[src/rtl/keypad_pkg.sv]
// Shared types and helpers for the 4x4 matrix keypad scanner.
package keypad_pkg;

    typedef enum logic [1:0] {
        SCAN,
        DEBOUNCE,
        HELD,
        RELEASE
    } kp_state_t;

    localparam int KP_ROWS = 4;
    localparam int KP_COLS = 4;

    // All rows pulled up: no key in the driven column is down.
    localparam logic [KP_ROWS-1:0] KP_ROWS_IDLE = '1;

    // Index of the lowest-numbered row that is pulled low.
    function automatic logic [1:0] kp_lowest_row(input logic [3:0] rows);
        logic [1:0] idx;
        logic       found;
        idx   = '0;
        found = 1'b0;
        for (int unsigned i = 0; i < KP_ROWS; i++) begin
            if (!rows[i] && !found) begin
                idx   = i[1:0];
                found = 1'b1;
            end
        end
        return idx;
    endfunction

    // Active-low one-cold column drive for a column index.
    function automatic logic [KP_COLS-1:0] kp_col_drive(input logic [1:0] col);
        return ~(4'b0001 << col);
    endfunction

endpackage

[src/rtl/keypad_tick.sv]
// Scan-rate divider: a wrapping counter that pulses tick once per SCAN_DIV cycles.
module keypad_tick #(
    parameter int SCAN_DIV = 27000
) (
    input  logic clk,
    input  logic nrst,
    output logic tick
);

    localparam int             CW   = (SCAN_DIV > 1) ? $clog2(SCAN_DIV) : 1;
    localparam logic [CW-1:0]  LAST = CW'(SCAN_DIV - 1);

    logic [CW-1:0] count;

    // Free-running counter 0..SCAN_DIV-1
    always_ff @(posedge clk or negedge nrst) begin
        if (!nrst) begin
            count <= '0;
        end else if (count == LAST) begin
            count <= '0;
        end else begin
            count <= count + 1'b1;
        end
    end

    assign tick = (count == LAST);

endmodule

[src/rtl/keypad_scanner.sv]
// 4x4 active-low keypad scanner: column drive, row synchronizer, press/release
// debounce and a single-cycle key_valid strobe per accepted press.
module keypad_scanner
    import keypad_pkg::*;
#(
    parameter int SCAN_DIV       = 27000,
    parameter int DEBOUNCE_TICKS = 20
) (
    input  logic               clk,
    input  logic               nrst,
    input  logic [KP_ROWS-1:0] row_in,
    output logic [KP_COLS-1:0] col_out,
    output logic [3:0]         key_code,
    output logic               key_valid,
    output logic               key_held
);

    localparam logic [7:0] DB_LAST = 8'(DEBOUNCE_TICKS);

    logic               tick;
    logic [KP_ROWS-1:0] rows_meta;
    logic [KP_ROWS-1:0] rows_s;
    kp_state_t          state;
    logic [1:0]         col_idx;
    logic [1:0]         col_next;
    logic [1:0]         row_idx;
    logic [KP_ROWS-1:0] pat;
    logic [7:0]         cnt;
    logic [7:0]         cnt_inc;

    keypad_tick #(
        .SCAN_DIV(SCAN_DIV)
    ) u_tick (
        .clk (clk),
        .nrst(nrst),
        .tick(tick)
    );

    // Two-flop synchronizer for the asynchronous rows, idle (all high) in reset
    always_ff @(posedge clk or negedge nrst) begin
        if (!nrst) begin
            rows_meta <= '1;
            rows_s    <= '1;
        end else begin
            rows_meta <= row_in;
            rows_s    <= rows_meta;
        end
    end

    assign col_next = col_idx + 2'd1;
    assign cnt_inc  = (cnt == 8'hFF) ? cnt : cnt + 8'd1;

    // Scan/debounce FSM; all state and outputs advance only on tick
    always_ff @(posedge clk or negedge nrst) begin
        if (!nrst) begin
            state     <= SCAN;
            col_idx   <= '0;
            col_out   <= kp_col_drive(2'd0);
            row_idx   <= '0;
            pat       <= '1;
            cnt       <= '0;
            key_code  <= '0;
            key_valid <= 1'b0;
            key_held  <= 1'b0;
        end else begin
            key_valid <= 1'b0;
            if (tick) begin
                unique case (state)
                    SCAN: begin
                        if (rows_s == KP_ROWS_IDLE) begin
                            col_idx <= col_next;
                            col_out <= kp_col_drive(col_next);
                        end else begin
                            row_idx <= kp_lowest_row(rows_s);
                            pat     <= rows_s;
                            // A single-sample debounce accepts on the detecting tick
                            if (DB_LAST <= 8'd1) begin
                                key_code  <= {kp_lowest_row(rows_s), col_idx};
                                key_valid <= 1'b1;
                                key_held  <= 1'b1;
                                cnt       <= '0;
                                state     <= HELD;
                            end else begin
                                cnt   <= 8'd1;
                                state <= DEBOUNCE;
                            end
                        end
                    end

                    DEBOUNCE: begin
                        if (rows_s == pat) begin
                            cnt <= cnt_inc;
                            if (cnt_inc >= DB_LAST) begin
                                key_code  <= {row_idx, col_idx};
                                key_valid <= 1'b1;
                                key_held  <= 1'b1;
                                cnt       <= '0;
                                state     <= HELD;
                            end
                        end else begin
                            // Bounce: drop the candidate and resume scanning
                            col_idx <= col_next;
                            col_out <= kp_col_drive(col_next);
                            cnt     <= '0;
                            state   <= SCAN;
                        end
                    end

                    HELD: begin
                        if (rows_s != KP_ROWS_IDLE) begin
                            cnt <= '0;
                        end else if (DB_LAST <= 8'd1) begin
                            key_held <= 1'b0;
                            col_idx  <= col_next;
                            col_out  <= kp_col_drive(col_next);
                            cnt      <= '0;
                            state    <= SCAN;
                        end else begin
                            cnt   <= 8'd1;
                            state <= RELEASE;
                        end
                    end

                    RELEASE: begin
                        if (rows_s != KP_ROWS_IDLE) begin
                            cnt   <= '0;
                            state <= HELD;
                        end else begin
                            cnt <= cnt_inc;
                            if (cnt_inc >= DB_LAST) begin
                                key_held <= 1'b0;
                                col_idx  <= col_next;
                                col_out  <= kp_col_drive(col_next);
                                cnt      <= '0;
                                state    <= SCAN;
                            end
                        end
                    end

                    default: begin
                        state <= SCAN;
                    end
                endcase
            end
        end
    end

endmodule

[config.mk]
export PLATFORM = ihp-sg13g2
export DESIGN_NAME = keypad_scanner
export DESIGN_NICKNAME = d
export VERILOG_FILES = /design/src/rtl/keypad_pkg.sv /design/src/rtl/keypad_tick.sv /design/src/rtl/keypad_scanner.sv
export SDC_FILE = /design/constraint.sdc
export NUM_CORES = 1
export LEC_CHECK = 0
export BUFFER_PORTS_ARGS = -buffer_cell sg13g2_buf_2
export CAP_MARGIN = 10
export CORE_MARGIN = 20
export CORE_UTILIZATION = 45
export CTS_BUF_LIST = sg13g2_buf_8
export CTS_CLUSTER_SIZE = 7
export DETAILED_ROUTE_END_ITERATION = 7
export GPL_ROUTABILITY_DRIVEN = 1
export GPL_TIMING_DRIVEN = 0
export PLACE_DENSITY_LB_ADDON = 0.08
export SLEW_MARGIN = 20
export SYNTH_ARGS = -nofsm -noshare
export SYNTH_HDL_FRONTEND = slang
export SYNTH_HIERARCHICAL = 1
export SYNTH_SLANG_ARGS = --single-unit
export TNS_END_PERCENT = 1
[constraint.sdc]
create_clock -name clk -period 2.4 [get_ports clk]
set_input_delay 0.24 -clock clk [delete_from_list [all_inputs] [get_ports clk]]
set_output_delay 0.24 -clock clk [all_outputs]
set_load 0.02 [all_outputs]
# Word-level counts from Yosys, hierarchy flattened
# Cells that the tools add are included.
# word_totals
ff_bits,51
in_bits,6
# classes
n_addsub,3
order_cmp,1
n_eq_ne,18
n_shift,1
n_mux,49
bitwise,2
reduce_logical,18
# op_table
op,count
two-way mux 8 bit,5
case mux 8 bit (4 select lines),1
two-way mux 2 bit,12
two-way mux 1 bit,22
two-way mux 4 bit,4
!= test 2 bit (second input constant),8
adder 15 x 1 -> 15 bit (second input constant),1
equality test 15 bit (second input constant),1
two-way mux 15 bit,1
case mux 4 bit (3 select lines),1
AND reduction 6 bit,2
adder 8 x 1 -> 8 bit (second input constant),1
equality test 8 bit (second input constant),1
greater-or-equal comparator 8 x 5 -> 1 bit (second input constant),1
case mux 2 bit (4 select lines),1
zero test 1 bit,6
!= test 3 bit (second input constant),2
case mux 2 bit (3 select lines),1
AND reduction 5 bit,1
equality test 2 bit (second input constant),2
equality test 4 bit,1
equality test 4 bit (second input constant),1
!= test 4 bit (second input constant),1
inverter 4 bit,1
other kinds (12),14

# Logic depth before layout (Yosys ltp)
# Gate-level depths: netlist of the first run.
# depth
depth_word,19
ltp_mapped,9
mapped_depth_nobuf,8

# By module
# Netlist of the first run, hierarchy kept.
# by_module_without_submodules
module,instances,cells_per_inst,area_per_inst_um2,seq_area_each_um2
keypad_scanner,1,142,2661.6,1616.6
keypad_tick,1,64,1248.3,734.8

# Least setup slack after synthesis of the first run
# Ideal clock, no wire load.
# synth_path
kind,register -> register
startpoint,register u_tick.count[11]
endpoint,register col_idx[1]
setup_time_ns,0.124
t_arrival_ns,1.551
required_time_ns,2.276
slack_ns,0.725
stages_incl_launch_ff,10
period_less_slack_ns,1.675
path_cell_list,dfrbpq_1 -> nor2b_1 -> nand4_1 -> nor4_2 -> nand3_1 -> a21oi_1 -> a221oi_1 -> buf_4 -> nand2b_2 -> xnor2_1
# synth_via
elab_chain_len,2
# synth_lines
element,line_no,rtl
start: declaration,keypad_tick.sv:13,logic [CW-1:0] count;
start signal: assignment,keypad_tick.sv:22,count <= count + 1'b1;
equality test 15 bit,keypad_tick.sv:26,assign tick = (count == LAST);
via tick,keypad_scanner.sv:20,logic tick;
AND reduction 6 bit (no source line),--,
end signal: assignment,keypad_scanner.sv:71,col_idx <= col_next;
end signal: assignment,keypad_scanner.sv:102,col_idx <= col_next;
end signal: assignment,keypad_scanner.sv:114,col_idx <= col_next;
end: declaration,keypad_scanner.sv:24,logic [1:0] col_idx;
# The timed path passes the listed nets, and every way through them passes these cells.
# A chain may end at the register's enable or synchronous reset.

# Worst setup path in the final report of the first run
# layout_path
startpoint,register u_tick.count[11]
endpoint,register col_out[2]
# layout_via
elab_chain_len,2
# layout_lines
element,line_no,rtl
equality test 15 bit,keypad_tick.sv:26,
via tick,keypad_scanner.sv:20,
AND reduction 6 bit (no source line),--,
end signal: assignment,keypad_scanner.sv:58,col_out <= kp_col_drive(2'd0);
end signal: assignment,keypad_scanner.sv:72,col_out <= kp_col_drive(col_next);
end signal: assignment,keypad_scanner.sv:103,col_out <= kp_col_drive(col_next);
end: declaration,keypad_scanner.sv:12,"output logic [KP_COLS-1:0] col_out,"
# The timed path passes the listed nets, and every way through them passes these cells.

==> results of run 1 <==
[sequential cells by signal, summed over array words and instances, names as in the netlist]
| name | flops |
|---|---|
| cnt | 5 |
| rows_meta | 4 |
| u_tick/count | 15 |
| key_valid | 1 |
| rows_s | 4 |
| state | 2 |
| key_held | 1 |
| col_out | 4 |
| row_idx | 2 |
| col_idx | 2 |
| pat | 4 |
| key_code | 4 |
[cell type report]
| cell class | count | share of cell area |
|---|---|---|
| repair buffers | 28 | 0.0529 |
| multi-input cells | 135 | 0.325 |
| inverters | 18 | 0.0225 |
| flip-flops and latches | 48 | 0.540 |
| clock buffers | 9 | 0.0488 |
| plain buffers | 5 | 0.0108 |
[power by group]
group          switching [mW]  internal, mW
sequential            0.00339          1.08
clock                   0.184         0.275
combinational          0.0142       0.00658
[per-layer routing]
metal / wire, µm / track usage / vias up / share of wire
Metal3: 2450 / 0.0695 / 15 / 0.44
Metal1: - / - / 819 / -
Metal5: 0 / 0 / - / 0
Metal2: 3020 / 0.120 / 685 / 0.54
Metal4: 89 / 0 / 0 / 0.016
[cell families (layout without fill, tap and decap cells)]
| family | count (synthesis) | after routing | share of synthesized area |
|---|---|---|---|
| AO/OA/AOI/OAI | 23 | 23 | 0.0598 |
| XOR/XNOR | 20 | 20 | 0.0742 |
| buffers and inverters | 23 | 60 | 0.0371 |
| flip-flops | 48 | 48 | 0.601 |
| multiplexers | 6 | 6 | 0.0283 |
| AND/OR/NAND/NOR | 86 | 86 | 0.199 |
[cells in the final DEF, fill, tap and decap left out, types with 2 or more instances in the layout]
| cell | n |
|---|---|
| buf_2 | 17 |
| nand3_1 | 14 |
| a221oi_1 | 3 |
| nor4_1 | 2 |
| buf_1 | 15 |
| nand2_1 | 16 |
| nand4_1 | 8 |
| nor4_2 | 2 |
| inv_1 | 18 |
| nor2_1 | 24 |
| a21oi_1 | 5 |
| a22oi_1 | 3 |
| nor3_1 | 9 |
| xor2_1 | 5 |
| mux2_1 | 5 |
| and2_1 | 2 |
| buf_8 | 9 |
| xnor2_1 | 15 |
| o21ai_1 | 11 |
| nand2b_1 | 2 |
| dfrbpq_1 | 48 |
[final timing paths]
| kind | start | endpoint | slack (ns) | cells past startpoint |
|---|---|---|---|---|
| setup / recovery | u_tick/count[11] | col_out[2] | 0.59 | 10 |
| max in group asynchronous | nrst | rows_s[3] | 1.67 | 3 |
| hold reg to reg | rows_meta[2] | rows_s[2] | 0.19 | 0 |
| setup reg to reg | u_tick/count[11] | col_out[2] | 0.59 | 10 |
| hold / removal | row_in[3] | rows_meta[3] | 0.17 | 2 |
| min in group asynchronous | nrst | state[1] | 0.45 | 2 |
[worst reg2reg max path: cells and delay by family (launching register included)]
| family | cells | stage delay (ns) |
|---|---|---|
| buffers and inverters | 2 | 0.34 |
| AND/OR/NAND/NOR | 5 | 0.74 |
| flip-flops | 1 | 0.22 |
| AO/OA/AOI/OAI | 3 | 0.37 |
[per-stage QoR]
step | total power, mW | area (µm²) | instances | hold slack [ns]
global route | 1.61 | 4350 | 243 | 0.164
detailed placement | 1.11 | 4140 | 234 | 0.184
floorplan | 1.10 | 3910 | 206 | 0.184
global placement | 1.11 | 4050 | 221 | 0.184
finish | 1.56 | 4350 | 243 | 0.173
CTS | 1.58 | 4350 | 243 | 0.161
==> summary.md, run 1 <==
| Metric | Value |
|---|---|
| Sum Neg Setup Slack | `0 ns` |
| Final-stage net count | `251` |
| Routed vias | `1,519` |
| Worst slack at placement | `0.610 ns` |
| GRT Overall Usage | `0.0457` |
| CP peak stage delay | `0.22 ns` |
| Sequential area share after synthesis | `0.601` |
| Hold_buf cts | `0` |
| Area delta synth->final | `11.3%` |
| Die Wd | `133 µm` |
| Most frequent cells after synthesis | `dfrbpq_1 (48), nor2_1 (24), inv_1 (18), nand2_1 (16), xnor2_1 (15)` |
| Mapped Cells | `206` |
| Max-fanout violation count | `0` |
| DRT iter0 DRCs | `84` |
| Setup repair bufs after CTS | `0` |
| Final GP Congestion | `0.476` |
| Cell area after synthesis | `3910 µm²` |
| Delay-heaviest family, CP | `simple AND/OR/NAND/NOR gates` |
| Top FF cell, synth | `dfrbpq_1` |
| Initial Utilization | `0.485` |
| Area of the multi-input gates | `1410 µm²` |
| Number of port buffers | `15` |
| Seq. cell area | `2350 µm²` |
| Post-Syn Nets | `212` |
| Die Y | `133 µm` |
| Hpwl dp | `4160 µm` |
| Final setup viols | `0` |
| Yosys warns | `4` |
| Cells along the critical path | `nor2b_1 -> nand4_1 -> nor4_2 -> buf_1 -> nand3_1 -> a21oi_1 -> a221oi_1 -> buf_4 -> nand2b_2 -> o21ai_1` |
| Vias in the first global route | `1,504` |
| CTS Buffer Depth | `2` |
| Outcome | `finished, final reports clean` |
| Seq cells post-synth | `48` |
| Measured slew at the worst slew-check pin | `0.319 ns` |
| Detail Route Antenna Nets | `0` |
| Required @ worst endpoint | `2.44 ns` |
| Fillers | `449` |
| Cts bufs inserted | `9` |
| Clock Root Buffer | `buf_8` |
| Clock transition at path regs | `0.03 ns` |
| Area leader, netlist | `dfrbpq_1` |
| Inserted Diodes | `0` |
| Gr ovfl total | `0` |
| Vias/cell | `6.25` |
| Max-Cap Viols | `0` |
| Clk_skew | `0.00247 ns` |
| Slew HR | `0.873` |
| CP max stage cell | `dfrbpq_1` |
| Tapcells | `0` |
| Most instantiated library cell after synthesis | `dfrbpq_1` |
| Leak | `251 nW` |
| Final Hold Viols | `0` |
| Synth area leaders | `dfrbpq_1 (60%), xnor2_1 (5.6%), nor2_1 (4.5%)` |
| Row cnt | `23` |
| H-Tree Depth | `3` |
| Tmin final | `1.81 ns` |
| Finished Core Util | `0.540` |
| Startpoint types | `flip-flop` |
| Worst min path class | `input port to flip-flop` |
| Core Box Area | `8050 µm²` |
| Remaining DRCs | `0` |
| PD cells | `359 nW/µm²` |
| Largest net degree at the start of global routing | `9` |
| Die area | `17,700 µm²` |
| Routed len/inst | `22.9 µm` |
| Crit. End Element | `flip-flop` |
| Final wirelength | `5550 µm` |
| Initial antenna violation count | `0` |
| Post-synthesis average cell area | `19.0 µm²` |
| I/O pin count | `16` |
| Max VDD drop | `3.98 mV` |
| Post_cts resized | `0` |
| Setup ws final | `0.594 ns` |
| DRT Pass-1 Iters | `4` |
| Post-synth top area share | `0.601` |
| Clk sinks | `48` |
| Crit path arrival time | `1.85 ns` |
| Clock latency at the later pin of the worst-skew pair | `0.17 ns` |
| TritonCTS clock tree | `done` |
| Kind of critical path | `flip-flop to flip-flop` |
| RSZ-0062 raised after global routing | `false` |
| Distinct cell type count after synthesis | `30` |
| Max Freq | `554 MHz` |
| First-pass GRT wire length | `8930 µm` |
| Fin crit share | `0.753` |
| Final max-slew violation count | `0` |
| Fraction of layout cells with a size suffix above 1 | `0.140` |
| Worst-path maximum fanout | `8` |
| Worst Path Buf+Inv | `2` |
Note: power is estimated with default switching activity, not from simulation.
==> run 2, diff against run 1 <==
- clock period: 2.4 -> 1.7 ns (I/O delays scaled with it)
==> run 2 against run 1 <==
Sequential power is 42% higher; sequential share of layout area shrank 0.69 points; flip-flop and latch count did not move; fmax rose by 15%; clock skew about the same; global-route usage hardly changed; setup slack worse by 0.47 ns; clock power grew 41%; highest routed layer unchanged.
==> summary.md, run 2 (synthesized netlist as in run 1, its figures left out) <==
| Metric | Value |
|---|---|
| Core Box Area | `8050 µm²` |
| Top Registers | `u_tick/count (15), cnt (5)` |
| Setup ws final | `0.126 ns` |
| Initial Utilization | `0.485` |
| Routed len/inst | `22.5 µm` |
| GRT Overall Usage | `0.0457` |
| Kind of critical path | `flip-flop to flip-flop` |
| Initial antenna violation count | `0` |
| Sum Neg Setup Slack | `0 ns` |
| Die area | `17,700 µm²` |
| Clock Root Buffer | `buf_8` |
| Hpwl dp | `4160 µm` |
| Max-fanout violation count | `0` |
| Area after DPL | `4140 µm²` |
| Max Freq | `635 MHz` |
| Clock transition at path regs | `0.03 ns` |
| Routed vias | `1,546` |
| H-Tree Depth | `3` |
| Design Area, Final | `4410 µm²` |
| Final setup viols | `0` |
| Final wirelength | `5610 µm` |
| PD cells | `500 nW/µm²` |
| Measured slew at the worst slew-check pin | `0.321 ns` |
| Clk sinks | `48` |
| Worst-path maximum fanout | `5` |
| CTS Buffer Depth | `2` |
| Clock latency at the later pin of the worst-skew pair | `0.17 ns` |
| Tapcells | `0` |
| Hold_buf cts | `0` |
| DRT Pass-1 Iters | `4` |
| Final-stage net count | `257` |
| Die Wd | `133 µm` |
| Leak | `247 nW` |
| Slew HR | `0.872` |
| Largest net degree at the start of global routing | `9` |
| Final max-slew violation count | `0` |
| Worst slack at placement | `-0.0895 ns` |
| Inserted Diodes | `0` |
| Remaining DRCs | `0` |
| Clk_skew | `0.00211 ns` |
| I/O pin count | `16` |
| Largest register FFs | `15` |
| Number of port buffers | `15` |
| Detail Route Antenna Nets | `0` |
| Startpoint types | `flip-flop` |
| Vias/cell | `6.21` |
| Final Hold Viols | `0` |
| Fin crit share | `0.926` |
| Die Y | `133 µm` |
| Fin cells | `249` |
| Worst min path class | `input port to flip-flop` |
| Commonest cells after routing, fill and taps aside | `dfrbpq_1 (48), nor2_1 (24), buf_1 (20)` |
| Gr ovfl total | `0` |
| Max-Cap Viols | `0` |
| Fraction of layout cells with a size suffix above 1 | `0.145` |
| Reg with most FFs | `u_tick/count` |
| Pwr Total | `2.21 mW` |
| Seq. cell area | `2350 µm²` |
| Commonest non-fill, non-tap cell in the layout | `dfrbpq_1` |
| Outcome | `finished, final reports clean` |
| DRT iter0 DRCs | `96` |
| Row cnt | `23` |
| Cts bufs inserted | `9` |
| Finished Core Util | `0.547` |
| TritonCTS clock tree | `done` |
| Required @ worst endpoint | `1.75 ns` |
| Area of the multi-input gates | `1420 µm²` |
| Tmin final | `1.57 ns` |
| First-pass GRT wire length | `8920 µm` |
| Fillers | `450` |
| Hold Slack | `0.103 ns` |
| Crit path arrival time | `1.63 ns` |
| Max VDD drop | `5.74 mV` |
| Placed insts | `234` |
| Vias in the first global route | `1,516` |
| Area delta synth->final | `12.8%` |
| Crit. End Element | `flip-flop` |
| Final GP Congestion | `0.476` |
[run 2: cell count changes in the layout (fill, tap and decap cells not counted), sizes merged]
cell  previous run  this run
buf             42        48
[run 2: routing by layer]
metal   track usage  up-vias  part of all wire  wire length (µm)
Metal2        0.119      689              0.53              2980
Metal1            -      828                 -                 -
Metal5            0        -                 0                 0
Metal3       0.0697       29              0.44              2470
Metal4            0        0             0.029               160
[run 2: worst max-delay path, cell delays in order (launching register included)]
cell and delay (ns):
dfrbpq_1 0.22, nor2b_1 0.13, nand4_1 0.13, nor4_2 0.14, buf_4 0.15, nand3_1 0.14, nor3_2 0.16, and2_1 0.13
buf_2 0.11, mux2_1 0.17
[run 2: power by group]
part	switching, mW	internal, mW	total (mW)
sequential	0.00479	1.52	1.53
clock	0.261	0.389	0.650
combinational	0.0201	0.00929	0.0294
[run 2: cell type report]
type / count / area share
flip-flops and latches: 48 / 0.533
multi-input cells: 135 / 0.322
inverters: 18 / 0.0222
clock buffers: 9 / 0.0481
repair buffers: 34 / 0.0638
plain buffers: 5 / 0.0107
[run 2: final timing paths]
| path | slack [ns] | from | endpoint | cells after the start |
|---|---|---|---|---|
| max | 0.13 | u_tick/count[11] | key_code[2] | 9 |
| max reg2reg | 0.13 | u_tick/count[11] | key_code[2] | 9 |
| max in group asynchronous | 1.04 | nrst | rows_s[3] | 3 |
| min in group asynchronous | 0.38 | nrst | state[1] | 2 |
| min reg2reg | 0.19 | rows_meta[2] | rows_s[2] | 0 |
| min | 0.10 | row_in[3] | rows_meta[3] | 2 |
[run 2: what timing repair did]
| item | CTS | global route |
|---|---|---|
| setup buffers | 2 | 4 |
| gates resized for setup | 3 | 0 |
| pin swaps | 0 | 2 |
| setup endpoints to repair | 11 | 11 |
==> run 3, diff against run 2 <==
- CELL_PAD_IN_SITES_DETAIL_PLACEMENT: default -> 1
- CELL_PAD_IN_SITES_GLOBAL_PLACEMENT: default -> 2
- CORE_UTILIZATION: 45 -> 42
==> run 3 against run 2 <==
Power up 0.41%; critical path type unchanged; hold slack better by 0.0031 ns; critical path depth up 1.
==> summary.md, run 3 (synthesized netlist as in run 1, its figures left out) <==
| Metric | Value |
|---|---|
| Final GP Congestion | `0.480` |
| GRT Overall Usage | `0.0515` |
| TritonCTS clock tree | `done` |
| Clock Root Buffer | `buf_8` |
| Commonest non-fill, non-tap cell in the layout | `dfrbpq_1` |
| Area after DPL | `4140 µm²` |
| Gr ovfl total | `0` |
| DRT Pass-1 Iters | `4` |
| Cts bufs inserted | `9` |
| Top Registers | `u_tick/count (15), cnt (5)` |
| Metal3 Usage GRT | `0.0720` |
| Reg2reg end | `key_code[1]` |
| Clock latency at the later pin of the worst-skew pair | `0.17 ns` |
| Routed len/inst | `25.2 µm` |
| Vias/cell | `6.12` |
| Final max-slew violation count | `0` |
| Die area | `18,600 µm²` |
| Worst-path maximum fanout | `7` |
| Detail Route Antenna Nets | `0` |
| Max VDD drop | `4.28 mV` |
| Largest net degree at the start of global routing | `9` |
| Max-Cap Viols | `0` |
| Setup ws final | `0.102 ns` |
| WHS Path Cells | `2` |
| Crit. End Element | `flip-flop` |
| Outcome | `finished, final reports clean` |
| R2R depth | `10` |
| Worst reg2reg path startpoint | `u_tick/count[11]` |
| CTS Buffer Depth | `2` |
| Tapcells | `0` |
| Final setup viols | `0` |
| Hpwl dp | `4700 µm` |
| Kind of critical path | `flip-flop to flip-flop` |
| Hold endpoint | `rows_meta[0]` |
| Fin cells | `255` |
| GR Layer Usage Metal2 | `0.142` |
| Tmin final | `1.60 ns` |
| Delay-heaviest family, CP | `simple AND/OR/NAND/NOR gates` |
| Worst Path Buf+Inv | `3` |
| Measured slew at the worst slew-check pin | `0.327 ns` |
| Pwr Total | `2.21 mW` |
| First-pass GRT wire length | `10,400 µm` |
| Placed insts | `234` |
| Required @ worst endpoint | `1.75 ns` |
| Die Y | `136 µm` |
| GR peak layer | `Metal2` |
| Vias in the first global route | `1,641` |
| CP max stage cell | `dfrbpq_2` |
| Final-stage net count | `263` |
| CP peak stage delay | `0.19 ns` |
| Fraction of layout cells with a size suffix above 1 | `0.165` |
| Max-fanout violation count | `0` |
| Initial Utilization | `0.449` |
| Routed vias | `1,560` |
| Leak | `262 nW` |
| Crit path arrival time | `1.65 ns` |
| PD cells | `494 nW/µm²` |
| Worst slack at placement | `-0.268 ns` |
| Clock transition at path regs | `0.03 ns` |
| Largest register FFs | `15` |
| Die Wd | `136 µm` |
| Clk sinks | `48` |
| Core Box Area | `8710 µm²` |
| Slew HR | `0.869` |
| Remaining DRCs | `0` |
| Area delta synth->final | `14.6%` |
| Worst min path class | `input port to flip-flop` |
| Inserted Diodes | `0` |
| Startpoint types | `flip-flop` |
| Commonest cells after routing, fill and taps aside | `dfrbpq_1 (45), buf_1 (25), nor2_1 (23)` |
| Final wirelength | `6430 µm` |
| Initial antenna violation count | `0` |
| Reg with most FFs | `u_tick/count` |
| Max Freq | `626 MHz` |
| Fillers | `575` |
| R2r setup slk | `0.10 ns` |
| Final Hold Viols | `0` |
| Metal4 Use GR | `0` |
| Clk_skew | `0.00471 ns` |
| Fin crit share | `0.940` |
| DRT iter0 DRCs | `75` |
| Design Area, Final | `4480 µm²` |
| H-Tree Depth | `3` |
| I/O pin count | `16` |
| Hold Startpoint | `row_in[0]` |
| Row cnt | `24` |
| Cells along the critical path | `nor2b_2 -> nand4_1 -> nor4_2 -> buf_4 -> buf_8 -> nand3_1 -> nor3_2 -> and2_1 -> buf_2 -> mux2_1` |
| Number of port buffers | `15` |
run 3: cell type report:
type / count / area [µm²] / area share
Multi-Input combinational cell: 135 / 1430 / 0.318
Buffer: 5 / 47.2 / 0.0105
Sequential cell: 48 / 2360 / 0.526
Timing Repair Buffer: 40 / 341 / 0.0761
Clock buffer: 9 / 212 / 0.0474
Inverter: 18 / 98.0 / 0.0219
run 3: worst max-delay path by stage:
stage,to,start,cells after the start,slack [ns]
after floorplan,col_idx[1],u_tick/count[11],9,0.03
after global placement,col_idx[1],u_tick/count[11],9,-0.38
after detailed placement,col_idx[1],u_tick/count[11],11,-0.27
after CTS,key_code[1],u_tick/count[11],10,0.02
after global routing,col_out[2],u_tick/count[11],11,-0.009
final,key_code[1],u_tick/count[11],10,0.10
run 3: power breakdown:
part / total [mW] / internal [mW] / switching, mW
clock: 0.656 / 0.389 / 0.267
combinational: 0.0310 / 0.00926 / 0.0218
sequential: 1.53 / 1.52 / 0.00526
total: 2.21 / 1.92 / 0.294
run 3: repair_timing:
| action | CTS | global route |
|---|---|---|
| setup buffers | 2 | 10 |
| hold buffers | 0 | 0 |
| setup endpoints to repair | 18 | 13 |
| gates cloned | 0 | 0 |
| resized for setup | 7 | 4 |
| pin swaps | 3 | 5 |
run 3: worst reg2reg max path: cells and delay by family (launching register included):
family	cells	stage delay (ns)
muxes	1	0.18
buffers and inverters	3	0.33
DFF	1	0.19
and+or+nand+nor	6	0.79
run 3: stage by stage:
stage / hold WS, ns / TNS, ns / util
global route: 0.0915 / -0.00901 / 0.515
finish: 0.107 / 0 / 0.515
global placement: 0.184 / -4.95 / 0.465
detailed placement: 0.186 / -2.74 / 0.475
floorplan: 0.184 / 0 / -
CTS: 0.0956 / 0 / 0.504
run 3: metal layers:
layer	share of wire	vias to the layer above	wire length (µm)
Metal5	0	-	0
Metal3	0.41	10	2630
Metal1	-	838	-
Metal2	0.58	712	3760
Metal4	0.0061	0	39
